<file path="config.mk">
export PLATFORM = ihp-sg13g2
export DESIGN_NAME = dp_axil_reg_slave
export DESIGN_NICKNAME = d
export VERILOG_FILES = /design/src/rtl/dp_axil_reg_slave.sv
export SDC_FILE = /design/constraint.sdc
export NUM_CORES = 1
export LEC_CHECK = 0
export BUFFER_PORTS_ARGS = -buffer_cell sg13g2_buf_2
export CELL_PAD_IN_SITES_DETAIL_PLACEMENT = 2
export CELL_PAD_IN_SITES_GLOBAL_PLACEMENT = 2
export CORE_ASPECT_RATIO = 1.75
export CORE_MARGIN = 20
export CORE_UTILIZATION = 44
export CTS_CLUSTER_SIZE = 7
export DETAILED_ROUTE_END_ITERATION = 8
export PLACE_DENSITY = 0.89
export REMOVE_ABC_BUFFERS = 1
export SYNTH_ARGS = -nofsm -noshare
export SYNTH_HDL_FRONTEND = slang
export SYNTH_SLANG_ARGS = --single-unit
</file>
<file path="constraint.sdc">
create_clock -name clk -period 2.7 [get_ports clk]
set_input_delay 0.54 -clock clk [delete_from_list [all_inputs] [get_ports clk]]
set_output_delay 0.54 -clock clk [all_outputs]
set_load 0.005 [all_outputs]
</file>
<file path="src/rtl/dp_axil_reg_slave.sv">
// dp_axil_reg_slave: AXI4-Lite subordinate holding the Data Plane register bank, exported as a flat image.
// Define DP_AXIL_WSTRB_EN for per-byte write strobes; otherwise every write updates the full word.
module dp_axil_reg_slave #(
    parameter int ADDR_WIDTH = 12,
    parameter int DATA_WIDTH = 32,
    parameter int NUM_REGS   = 16
) (
    input  logic                           clk,
    input  logic                           reset_n,
    input  logic                           awvalid,
    output logic                           awready,
    input  logic [ADDR_WIDTH-1:0]          awaddr,
    input  logic                           wvalid,
    output logic                           wready,
    input  logic [DATA_WIDTH-1:0]          wdata,
    input  logic [DATA_WIDTH/8-1:0]        wstrb,
    output logic                           bvalid,
    input  logic                           bready,
    output logic [1:0]                     bresp,
    input  logic                           arvalid,
    output logic                           arready,
    input  logic [ADDR_WIDTH-1:0]          araddr,
    output logic                           rvalid,
    input  logic                           rready,
    output logic [DATA_WIDTH-1:0]          rdata,
    output logic [1:0]                     rresp,
    output logic [NUM_REGS*DATA_WIDTH-1:0] regs_o
);
    localparam int IW = $clog2(NUM_REGS);
    localparam int XW = ADDR_WIDTH - 2;
    localparam logic [XW-1:0] L_NUM = XW'(NUM_REGS);

    typedef enum logic [1:0] {W_IDLE, W_HAVE_AW, W_HAVE_W, W_RESP} w_state_t;
    typedef enum logic {R_IDLE, R_VALID} r_state_t;

    w_state_t              r_wstate, w_wnext;
    r_state_t              r_rstate, w_rnext;
    logic                  r_live;
    logic [DATA_WIDTH-1:0] r_regs [NUM_REGS];
    logic [XW-1:0]         r_widx;
    logic [DATA_WIDTH-1:0] r_wdata;
    logic [DATA_WIDTH-1:0] r_rdata;
    logic [1:0]            r_bresp;
    logic [1:0]            r_rresp;
    logic                  w_aw_hs, w_w_hs, w_ar_hs, w_commit, w_wok, w_rok;
    logic [XW-1:0]         w_idx, w_ridx;
    logic [DATA_WIDTH-1:0] w_data;
    logic                  w_unused_lsb;

    // Readies stay low until the first edge after reset release.
    assign awready = r_live && (r_wstate == W_IDLE || r_wstate == W_HAVE_W);
    assign wready  = r_live && (r_wstate == W_IDLE || r_wstate == W_HAVE_AW);
    assign arready = r_live && r_rstate == R_IDLE;
    assign bvalid  = r_wstate == W_RESP;
    assign rvalid  = r_rstate == R_VALID;
    assign bresp   = r_bresp;
    assign rresp   = r_rresp;
    assign rdata   = r_rdata;

    assign w_aw_hs  = awvalid && awready;
    assign w_w_hs   = wvalid && wready;
    assign w_ar_hs  = arvalid && arready;
    assign w_idx    = w_aw_hs ? awaddr[ADDR_WIDTH-1:2] : r_widx;
    assign w_data   = w_w_hs ? wdata : r_wdata;
    assign w_wok    = w_idx < L_NUM;
    assign w_ridx   = araddr[ADDR_WIDTH-1:2];
    assign w_rok    = w_ridx < L_NUM;
    assign w_commit = w_wnext == W_RESP && r_wstate != W_RESP;
    assign w_unused_lsb = ^{awaddr[1:0], araddr[1:0]};

`ifdef DP_AXIL_WSTRB_EN
    logic [DATA_WIDTH/8-1:0] r_wstrb;
    logic [DATA_WIDTH/8-1:0] w_strb;
    assign w_strb = w_w_hs ? wstrb : r_wstrb;
    always_ff @(posedge clk or negedge reset_n)
        if (!reset_n) r_wstrb <= '0;
        else if (w_w_hs) r_wstrb <= wstrb;
`else
    logic w_unused_strb;
    assign w_unused_strb = ^wstrb;
`endif

    always_comb begin
        w_wnext = r_wstate;
        if (r_wstate == W_RESP) w_wnext = bready ? W_IDLE : W_RESP;
        else if ((w_aw_hs || r_wstate == W_HAVE_AW) && (w_w_hs || r_wstate == W_HAVE_W)) w_wnext = W_RESP;
        else if (w_aw_hs) w_wnext = W_HAVE_AW;
        else if (w_w_hs) w_wnext = W_HAVE_W;
    end

    always_comb w_rnext = (r_rstate == R_IDLE) ? (w_ar_hs ? R_VALID : R_IDLE) : (rready ? R_IDLE : R_VALID);

    always_ff @(posedge clk or negedge reset_n) begin
        if (!reset_n) begin
            r_wstate <= W_IDLE;
            r_rstate <= R_IDLE;
            r_live   <= 1'b0;
            r_widx   <= '0;
            r_wdata  <= '0;
            r_bresp  <= 2'b00;
            r_rresp  <= 2'b00;
            r_rdata  <= '0;
        end else begin
            r_live   <= 1'b1;
            r_wstate <= w_wnext;
            r_rstate <= w_rnext;
            if (w_aw_hs) r_widx <= awaddr[ADDR_WIDTH-1:2];
            if (w_w_hs) r_wdata <= wdata;
            if (w_commit) r_bresp <= w_wok ? 2'b00 : 2'b10;
            if (w_ar_hs) begin
                r_rdata <= w_rok ? r_regs[w_ridx[IW-1:0]] : '0;
                r_rresp <= w_rok ? 2'b00 : 2'b10;
            end
        end
    end

    // A read captured on the commit edge sees the pre-write value.
    always_ff @(posedge clk or negedge reset_n) begin
        if (!reset_n) begin
            for (int i = 0; i < NUM_REGS; i++) r_regs[i] <= '0;
        end else if (w_commit && w_wok) begin
`ifdef DP_AXIL_WSTRB_EN
            for (int k = 0; k < DATA_WIDTH/8; k++)
                if (w_strb[k]) r_regs[w_idx[IW-1:0]][8*k +: 8] <= w_data[8*k +: 8];
`else
            r_regs[w_idx[IW-1:0]] <= w_data;
`endif
        end
    end

    genvar i;
    for (i = 0; i < NUM_REGS; i++) begin : g_img
        assign regs_o[i*DATA_WIDTH +: DATA_WIDTH] = r_regs[i];
    end
endmodule

</file>
==> flow_summary.ini, run 1 <==
[layout]
antenna_cells = 0
nNetsFinal = 2659
final_util_pct = 53.15
n_fill_cell = 6041
drive_gt1_share_pct = 32.09
syn2layout_area_growth_pct = 19.21

[power_and_ir_drop]
p_leak_nw = 3773
power_density_mw_per_mm2 = 428.0
vdd_ir_drop_max_v = 0.009639

[timing]
hold_ws_ns = 0.3216
finClkSkew_ns = 0.01524
hold_violations = 0
drv_slew = 0
maxSlewHeadroom_pct = 73.78
rsz0062_at_grt = no
drv_fanout = 1
setup_viol = 0
finalCriticalPeriod_ns = 2.266
layout_setup_ws_ns = 0.4337
tightestPinTransition_ns = 0.6575
fmax_mhz = 441.2
period_share_pct = 83.94

[synth]
yosysWarnings = 1
yosysTopAreaCellShare_pct = 57.71
synth_ff_type = dfrbpq_1
yosysUniqueCellTypes = 38
synth_cells = 1730
avgSynthCellArea_um2 = 29.05
synth.most_common_cell = dfrbpq_1
syn_area_mm2 = 0.05026
ys_seq_area_share_pct = 57.71
synth.area.top_cells = dfrbpq_1, mux2_1, mux4_1
synthTopCellsByCount = dfrbpq_1, mux2_1, mux4_1, a22oi_1, buf_2
synth-seq-cells = 592
synth.largest_area_cell = dfrbpq_1

[global_routing]
antenna_found_initial = 0
grt_pass1_wl_um = 223500
grt_max_degree = 17
grt_use_total_pct = 14.46
overflow = 0
grt_pass1_vias = 20770

[setup_path]
r2r-end = regs_o[0]$_DFFE_PN0P_
r2r_cells = 7
cpPeakStageDelay_ns = 0.37
critical_path_class = input port to register
cp_data_required_time_ns = 2.92
r2r_slack_ns = 0.45
critPathLaunch = awvalid
crit_chain = buf_2 -> nand3b_1 -> mux2_1 -> nand4_1 -> nor2_2 -> buf_1 -> buf_2 -> mux2_1
cp-start-kind = input port
path_max_fanout = 8
regToRegStartpoint = r_wstate[0]$_DFF_PN0_
crit_path_end_kind = register
cp-endpoint = regs_o[0]$_DFFE_PN0P_
crit_arrival_ns = 2.48
crit_slowest_cell = nand4_1

[clocking]
clk_latency_ns = 0.35
numCtsBuffers = 102
cts_setup_buffers = 0
ctsLongestPathBuffers = 3
path_clk_slew_ns = 0.02
cts_tree = done
cts_num_sinks = 592
cts_root_buf = buf_16
cts_resized = 0
hold_buffers = 0
htreeDepth = 4

[floorplanning]
initial_core_util_pct = 44.58
chipWidth_um = 295.5
die_y_um = 487.1
rows = 117
taps = 0
ios = 620
core_area_mm2 = 0.1127
die-area_mm2 = 0.1439

[detailed_routing]
route.detailed.wl_per_inst_um = 63.12
ant_nets = 0
drc = 0
wirelength_um = 164200
vias = 20340
vias_per_cell = 7.817
drt_first_pass_iters = 5
drtIter0Drc = 1447

[outcome]
status = complete, but fails checks
violations = fanout limit

[place]
io_buffers = 609
pre_cts_ws_ns = 0.1490
gp_congestion = 0.6227
dp_hpwl_um = 119900

[run]
maxCapViolCount = 0

[worst_hold_path]
hp-class = register to register
worstHoldStart = rdata[17]$_DFFE_PN0P_
-- through the flow --
| step | TNS [ns] | cells | cell area (um^2) | power, W |
|---|---|---|---|---|
| after floorplan | -193.06 | 1531 | 46340 | 0.01478 |
| after global placement | 0 | 2488 | 54760 | 0.01624 |
| after detailed placement | 0 | 2488 | 54760 | 0.01647 |
| after CTS | 0 | 2602 | 59910 | 0.02555 |
| after global routing | 0 | 2602 | 59910 | 0.02614 |
| final | 0 | 2602 | 59910 | 0.02564 |
-- worst max-delay path, delay by kind of cell --
| kind | cells | cell delay, ns |
|---|---|---|
| and+or+nand+nor | 3 | 0.89 |
| buffers and inverters | 3 | 0.58 |
| muxes | 2 | 0.45 |
-- worst min path at each step --
stage | end | slack (ns) | cells after the start
6_report | rdata[17]$_DFFE_PN0P_ | 0.32 | 2
3_3_place_gp | rresp[1]$_DFFE_PN0P_ | 0.29 | 2
4_1_cts | rvalid$_DFF_PN0_ | 0.26 | 2
3_5_place_dp | rresp[1]$_DFFE_PN0P_ | 0.31 | 2
5_1_grt | rvalid$_DFF_PN0_ | 0.30 | 2
2_1_floorplan | rresp[1]$_DFFE_PN0P_ | 0.28 | 2
-- sequential cells by signal, indices dropped and copies added, names as in the netlist --
signal and cells:
bresp 1, r_live 1, r_wdata 32, r_widx 10
r_wstate 2, rdata 32, regs_o 512, rresp 1
rvalid 1
-- layout make-up --
type	count	area (um^2)	area share, %
tie	3	21.77	0.03634
sequential	592	29000	48.41
clock buffer	114	5149	8.595
timing repair buffer	957	8419	14.05
inverter	37	203.2	0.3392
multi-input combinational	899	17120	28.57
-- kinds of logic after synthesis --
logic type	count (synthesis)	share of synthesized area [%]
AO/OA/AOI/OAI	110	2.358
buffers and inverters	237	8.207
flip-flops	592	57.71
multiplexers	685	29.82
other	2	0.02889
AND/OR/NAND/NOR	104	1.874
-- layer usage --
layer   vias up  part of all wire [%]  track usage [%]  wire length (um)
Metal1     8718                     -                -                 -
Metal3      818                    41            20.43             66710
Metal5        -                 0.017                0                28
Metal2    10800                    54            37.80             87970
Metal4        6                   5.8            1.698              9527
-- report_power, final --
| group | internal [W] | switching [W] | total (W) |
|---|---|---|---|
| clock | 0.00609 | 0.00298 | 0.00908 |
| sequential | 0.0131 | 0.000494 | 0.0136 |
| combinational | 0.00125 | 0.00172 | 0.00298 |
| total | 0.0204 | 0.00520 | 0.0256 |
-- cell usage in the layout (no fill, tap or decap), drive strengths merged --
cell type	count
tiehi	1
and4	1
nand3	2
nor4	4
a21o	1
buf	1071
mux2	557
dfrbpq	592
nor2	16
nand2	42
mux4	128
o21ai	6
nand4	2
or4	1
a21oi	6
a22oi	97
nand3b	1
or2	2
or3	1
and3	3
nand2b	6
nor2b	10
tielo	2
inv	37
nor3	9
and2	4
No activity file was read; power rests on OpenSTA's default activity.
==> inputs of run 2 (changes only) <==
--- a/config.mk
+++ b/config.mk
@@ -10,10 +10,10 @@
 export CELL_PAD_IN_SITES_GLOBAL_PLACEMENT = 2
 export CORE_ASPECT_RATIO = 1.75
 export CORE_MARGIN = 20
-export CORE_UTILIZATION = 44
+export CORE_UTILIZATION = 41
 export CTS_CLUSTER_SIZE = 7
 export DETAILED_ROUTE_END_ITERATION = 8
-export PLACE_DENSITY = 0.89
+export PLACE_DENSITY = 0.84
 export REMOVE_ABC_BUFFERS = 1
 export SYNTH_ARGS = -nofsm -noshare
 export SYNTH_HDL_FRONTEND = slang
==> constraint.sdc (replaced) <==
create_clock -name clk -period 2.1 [get_ports clk]
set_input_delay 0.42 -clock clk [delete_from_list [all_inputs] [get_ports clk]]
set_output_delay 0.42 -clock clk [all_outputs]
set_load 0.005 [all_outputs]
==> run 2 against run 1 <==
  * The flow still finishes with violations (fanout limit)
  * Global-route usage fell by 1.2 points
  * Core utilization shrank 2.8 points
  * Via count shrank 2.3%
  * Routed wire length shrank 2.5%
  * Die area rose by 6.5%
  * Sequential cell count did not move
  * Clock power grew 29%
  * Register-to-register slack lost 0.29 ns
  * Critical path type is now register to register
  * Largest cell class unchanged
  * Highest routed layer unchanged
==> flow_summary.ini, run 2 (synthesized netlist as in run 1, its figures left out) <==
[outcome]
status = complete, but fails checks
violations = fanout limit

[run]
maxCapViolCount = 0

[place]
io_buffers = 609
gp_congestion = 0.6245
dp_hpwl_um = 120000
dpl_cell_area_mm2 = 0.05581
post-place-cells = 2500
pre_cts_ws_ns = -0.01935

[detailed_routing]
wirelength_um = 160100
drc = 0
vias = 19880
vias_per_cell = 7.605
ant_nets = 0
drtIter0Drc = 1548
route.detailed.wl_per_inst_um = 61.24
drt_first_pass_iters = 4

[global_routing]
grt_use_total_pct = 13.24
grt_pass1_vias = 20440
antenna_found_initial = 0
grt_max_degree = 17
overflow = 0
grt_pass1_wl_um = 217900

[floorplanning]
chipWidth_um = 304.7
die-area_mm2 = 0.1533
initial_core_util_pct = 41.54
taps = 0
core_area_mm2 = 0.1210
die_y_um = 503.1
rows = 121
ios = 620

[clocking]
hold_buffers = 0
ctsLongestPathBuffers = 3
clk_latency_ns = 0.35
cts_setup_buffers = 0
htreeDepth = 4
path_clk_slew_ns = 0.02
numCtsBuffers = 102
cts_num_sinks = 592
cts_tree = done
cts_root_buf = buf_16
cts_resized = 0

[timing]
finalCriticalPeriod_ns = 1.940
hold_violations = 0
period_share_pct = 92.40
rsz0062_at_grt = no
drv_fanout = 1
tightestPinTransition_ns = 0.8406
setup_viol = 0
drv_slew = 0
fmax_mhz = 515.4
layout_setup_ws_ns = 0.1597
maxSlewHeadroom_pct = 66.48
finClkSkew_ns = 0.01263

[setup_path]
cp-start-kind = register
crit_arrival_ns = 2.16
path_max_fanout = 8
critical_path_class = register to register
r2r-end = regs_o[183]$_DFFE_PN0P_
r2r_cells = 9
cp_data_required_time_ns = 2.32
regToRegStartpoint = r_wstate[0]$_DFF_PN0_
r2r_slack_ns = 0.16
crit_path_end_kind = register

[power_and_ir_drop]
swShare_pct = 20.04
vdd_ir_drop_max_v = 0.01077
p_clk_share_pct = 35.5
power_density_mw_per_mm2 = 539.8
seq_power_share_pct = 53.0
power.switching_w = 0.006594
cell_internal_pwr_w = 0.02631
combPwrFrac_pct = 11.5
p_leak_nw = 4238

[layout]
stdcell_area_mm2 = 0.06096
syn2layout_area_growth_pct = 21.31
fin_cells = 2614
drive_gt1_share_pct = 34.43
nNetsFinal = 2671
final_cell_mix = buf_2, dfrbpq_1, mux2_1, buf_1, mux4_1
layout_commonest_cell = buf_2
largest_reg_flops = 512
antenna_cells = 0

[worst_hold_path]
hp-class = input port to register
worstHoldStart = rready
min_delay_path_depth = 2
hold_end = rvalid$_DFF_PN0_
[run 2: per-stage QoR]
stage / hold WS, ns / TNS [ns] / total power, W / utilization, %
finish: 0.2231 / 0 / 0.03291 / 50.40
global route: 0.1293 / 0 / 0.03362 / 50.40
CTS: 0.1336 / 0 / 0.03282 / 50.40
detailed placement: 0.2880 / -0.08550 / 0.02120 / 46.14
global placement: 0.2814 / 0 / 0.02093 / 46.13
floorplan: 0.2776 / -454.45 / 0.01901 / -
[run 2: how the worst max path moves through the flow]
stage,from,to,slack (ns),depth (start not counted)
3_3_place_gp,awvalid,regs_o[177]$_DFFE_PN0P_,0.06,10
5_1_grt,r_wstate[0]$_DFF_PN0_,regs_o[376]$_DFFE_PN0P_,0.05,9
6_report,r_wstate[0]$_DFF_PN0_,regs_o[183]$_DFFE_PN0P_,0.16,9
3_5_place_dp,awvalid,regs_o[183]$_DFFE_PN0P_,-0.02,10
2_1_floorplan,awvalid,regs_o[416]$_DFFE_PN0P_,-1.07,5
4_1_cts,r_wstate[0]$_DFF_PN0_,regs_o[183]$_DFFE_PN0P_,0.16,9
[run 2: power by group through the flow]
stage / logic (W) / registers, W / clock network [W]
global route: 0.00408 / 0.0175 / 0.0120
detailed placement: 0.00368 / 0.0175 / 0
CTS: 0.00378 / 0.0174 / 0.0116
finish: 0.00379 / 0.0174 / 0.0117
floorplan: 0.00171 / 0.0173 / 0
global placement: 0.00349 / 0.0174 / 0
[run 2: critical path, stage by stage, from the launching register on]
cell and delay (ns):
dfrbpq_1 0.23, nand3b_1 0.26, buf_8 0.15, buf_1 0.14, and3_1 0.11, o21ai_1 0.17, nand2b_1 0.18, buf_2 0.18
buf_4 0.21, mux2_1 0.19
[run 2: final cells by class]
type / count / area (um^2)
Fill cell: 6657 / 60000
Sequential cell: 592 / 29000
Multi-Input combinational cell: 899 / 17120
Timing Repair Buffer: 969 / 9473
Clock buffer: 114 / 5149
Inverter: 37 / 203.2
Tie cell: 3 / 21.77
[run 2: layer usage]
metal   vias to the layer above  share of wire, %  routed length (um)  track usage [%]
Metal1                     8746                 -                   -                -
Metal2                    10520                55               88050            34.99
Metal3                      606                41               66170            19.17
Metal4                        4               3.6                5819           0.5224
Metal5                        -             0.020                  32                0
==> inputs of run 3 (changes only) <==
==> constraint.sdc (replaced) <==
create_clock -name clk -period 2.05 [get_ports clk]
set_input_delay 0.41 -clock clk [delete_from_list [all_inputs] [get_ports clk]]
set_output_delay 0.41 -clock clk [all_outputs]
set_load 0.005 [all_outputs]
==> run 3 against run 2 <==
  * The run still ends with fanout limit unresolved
  * Clock power about the same
  * Cell count up 0.11%
  * Sequential cell count unchanged
  * Sequential power up 3%
  * Routed wire length up 2.1%
  * Total power up 2.5%
  * Worst setup slack worse by 0.069 ns
  * Cell area up 0.10%
  * Hold slack better by 0.00090 ns
  * Core utilization up 0.052 points
  * Critical endpoint is now regs_o[165]$_DFFE_PN0P_
  * Largest cell class unchanged
  * Largest power group unchanged
==> flow_summary.ini, run 3 (synthesized netlist as in run 1, its figures left out) <==
[detailed_routing]
drt_first_pass_iters = 4
drtIter0Drc = 1471
vias_per_cell = 7.697
vias = 20140
route.detailed.wl_per_inst_um = 62.45
wirelength_um = 163400
ant_nets = 0
drc = 0

[floorplanning]
core_area_mm2 = 0.1210
rows = 121
ios = 620
initial_core_util_pct = 41.54
die-area_mm2 = 0.1533
taps = 0
die_y_um = 503.1
chipWidth_um = 304.7

[global_routing]
grt_max_degree = 17
grt_pass1_wl_um = 221400
antenna_found_initial = 0
grt_use_total_pct = 13.50
overflow = 0
grt_pass1_vias = 20560

[clocking]
cts_tree = done
clk_latency_ns = 0.34
path_clk_slew_ns = 0.02
cts_root_buf = buf_16
cts_setup_buffers = 0
cts_num_sinks = 592
ctsLongestPathBuffers = 3
htreeDepth = 4
numCtsBuffers = 102

[layout]
n_fill_cell = 6604
largest_reg_flops = 512
nNetsFinal = 2674
layout_commonest_cell = buf_2
fin_cells = 2617
drive_gt1_share_pct = 34.12
final_cell_mix = buf_2, dfrbpq_1, mux2_1, buf_1, mux4_1
antenna_cells = 0
syn2layout_area_growth_pct = 21.43
stdcell_area_mm2 = 0.06103

[timing]
period_share_pct = 95.57
finalCriticalPeriod_ns = 1.959
setup_viol = 0
hold_violations = 0
maxSlewHeadroom_pct = 76.48
layout_setup_ws_ns = 0.09090
fmax_mhz = 510.4
drv_slew = 0
setup_tns_ns = 0
hold_ws_ns = 0.2240
rsz0062_at_grt = no
tightestPinTransition_ns = 0.5898
finClkSkew_ns = 0.01382
drv_fanout = 1

[power_and_ir_drop]
vdd_ir_drop_max_v = 0.009430
p_leak_nw = 4250
power_density_mw_per_mm2 = 552.9

[setup_path]
path_max_fanout = 8
crit_slowest_cell = dfrbpq_1
crit_chain = nand3b_1 -> buf_2 -> buf_1 -> and3_1 -> o21ai_1 -> nand2b_1 -> buf_2 -> buf_2 -> mux2_1
crit_path_end_kind = register
crit_top_cell = buf_2
cp_data_required_time_ns = 2.26
cpPeakStageDelay_ns = 0.26
crit_arrival_ns = 2.17
cp-start-kind = register
critical_path_class = register to register

[outcome]
status = complete, but fails checks
violations = fanout limit

[place]
io_buffers = 609
pre_cts_ws_ns = -0.02801
gp_congestion = 0.6233
post-place-cells = 2503
dp_hpwl_um = 119400
dpl_cell_area_mm2 = 0.05587

[run]
maxCapViolCount = 0

[worst_hold_path]
hp-class = input port to register
## run 3: cell types whose count changed in the layout (fill, tap and decap cells not counted), sizes merged
cell,before,now
buf,1083,1086
## run 3: path summary, 6_finish.rpt
path / start / endpoint / slack, ns / depth (start not counted)
max in group asynchronous: reset_n / regs_o[39]$_DFFE_PN0P_ / 0.91 / 4
hold / removal: rready / rvalid$_DFF_PN0_ / 0.22 / 2
min in group asynchronous: reset_n / regs_o[212]$_DFFE_PN0P_ / 0.39 / 1
hold reg to reg: rdata[0]$_DFFE_PN0P_ / rdata[0]$_DFFE_PN0P_ / 0.32 / 2
setup / recovery: r_live$_DFF_PN0_ / regs_o[165]$_DFFE_PN0P_ / 0.09 / 9
setup reg to reg: r_live$_DFF_PN0_ / regs_o[165]$_DFFE_PN0P_ / 0.09 / 9
## run 3: layout make-up
cell class	instances	area (um^2)	share of cell area (%)
multi-input cells	899	17120	28.06
inverters	37	203.2	0.3330
flip-flops and latches	592	29000	47.52
clock buffers	114	5149	8.438
tie cells	3	21.77	0.03568
repair buffers	972	9529	15.61
## run 3: repair_timing
item                       4_1_cts  5_1_grt
hold buffers                     0        0
hold endpoints to repair         0        0
setup endpoints to repair        0        6
resized for setup                0        2
## run 3: critical path: cells and delay by family (launching register included)
kind | cells | cell delay (ns)
AO/OA/AOI/OAI | 1 | 0.19
buffers and inverters | 4 | 0.68
flip-flops | 1 | 0.26
multiplexers | 1 | 0.22
AND/OR/NAND/NOR | 3 | 0.48
## run 3: power breakdown
part,internal [W],switching (W),total (W)
registers,0.0172,0.000632,0.0179
logic,0.00169,0.00223,0.00391
clock network,0.00802,0.00393,0.0120
total,0.0270,0.00679,0.0337
## run 3: per-stage QoR
stage,util (%),power (W)
5_1_grt,50.45,0.03447
4_1_cts,50.44,0.03368
3_5_place_dp,46.19,0.02171
6_report,50.45,0.03374
3_3_place_gp,46.19,0.02144
2_1_floorplan,-,0.01947
## run 3: per-layer routing
layer	vias up	routed length [um]	track usage [%]
Metal1	8763	-	-
Metal2	10760	89310	35.57
Metal3	620	67650	19.49
Metal4	2	6452	0.7197
Metal5	-	12	0
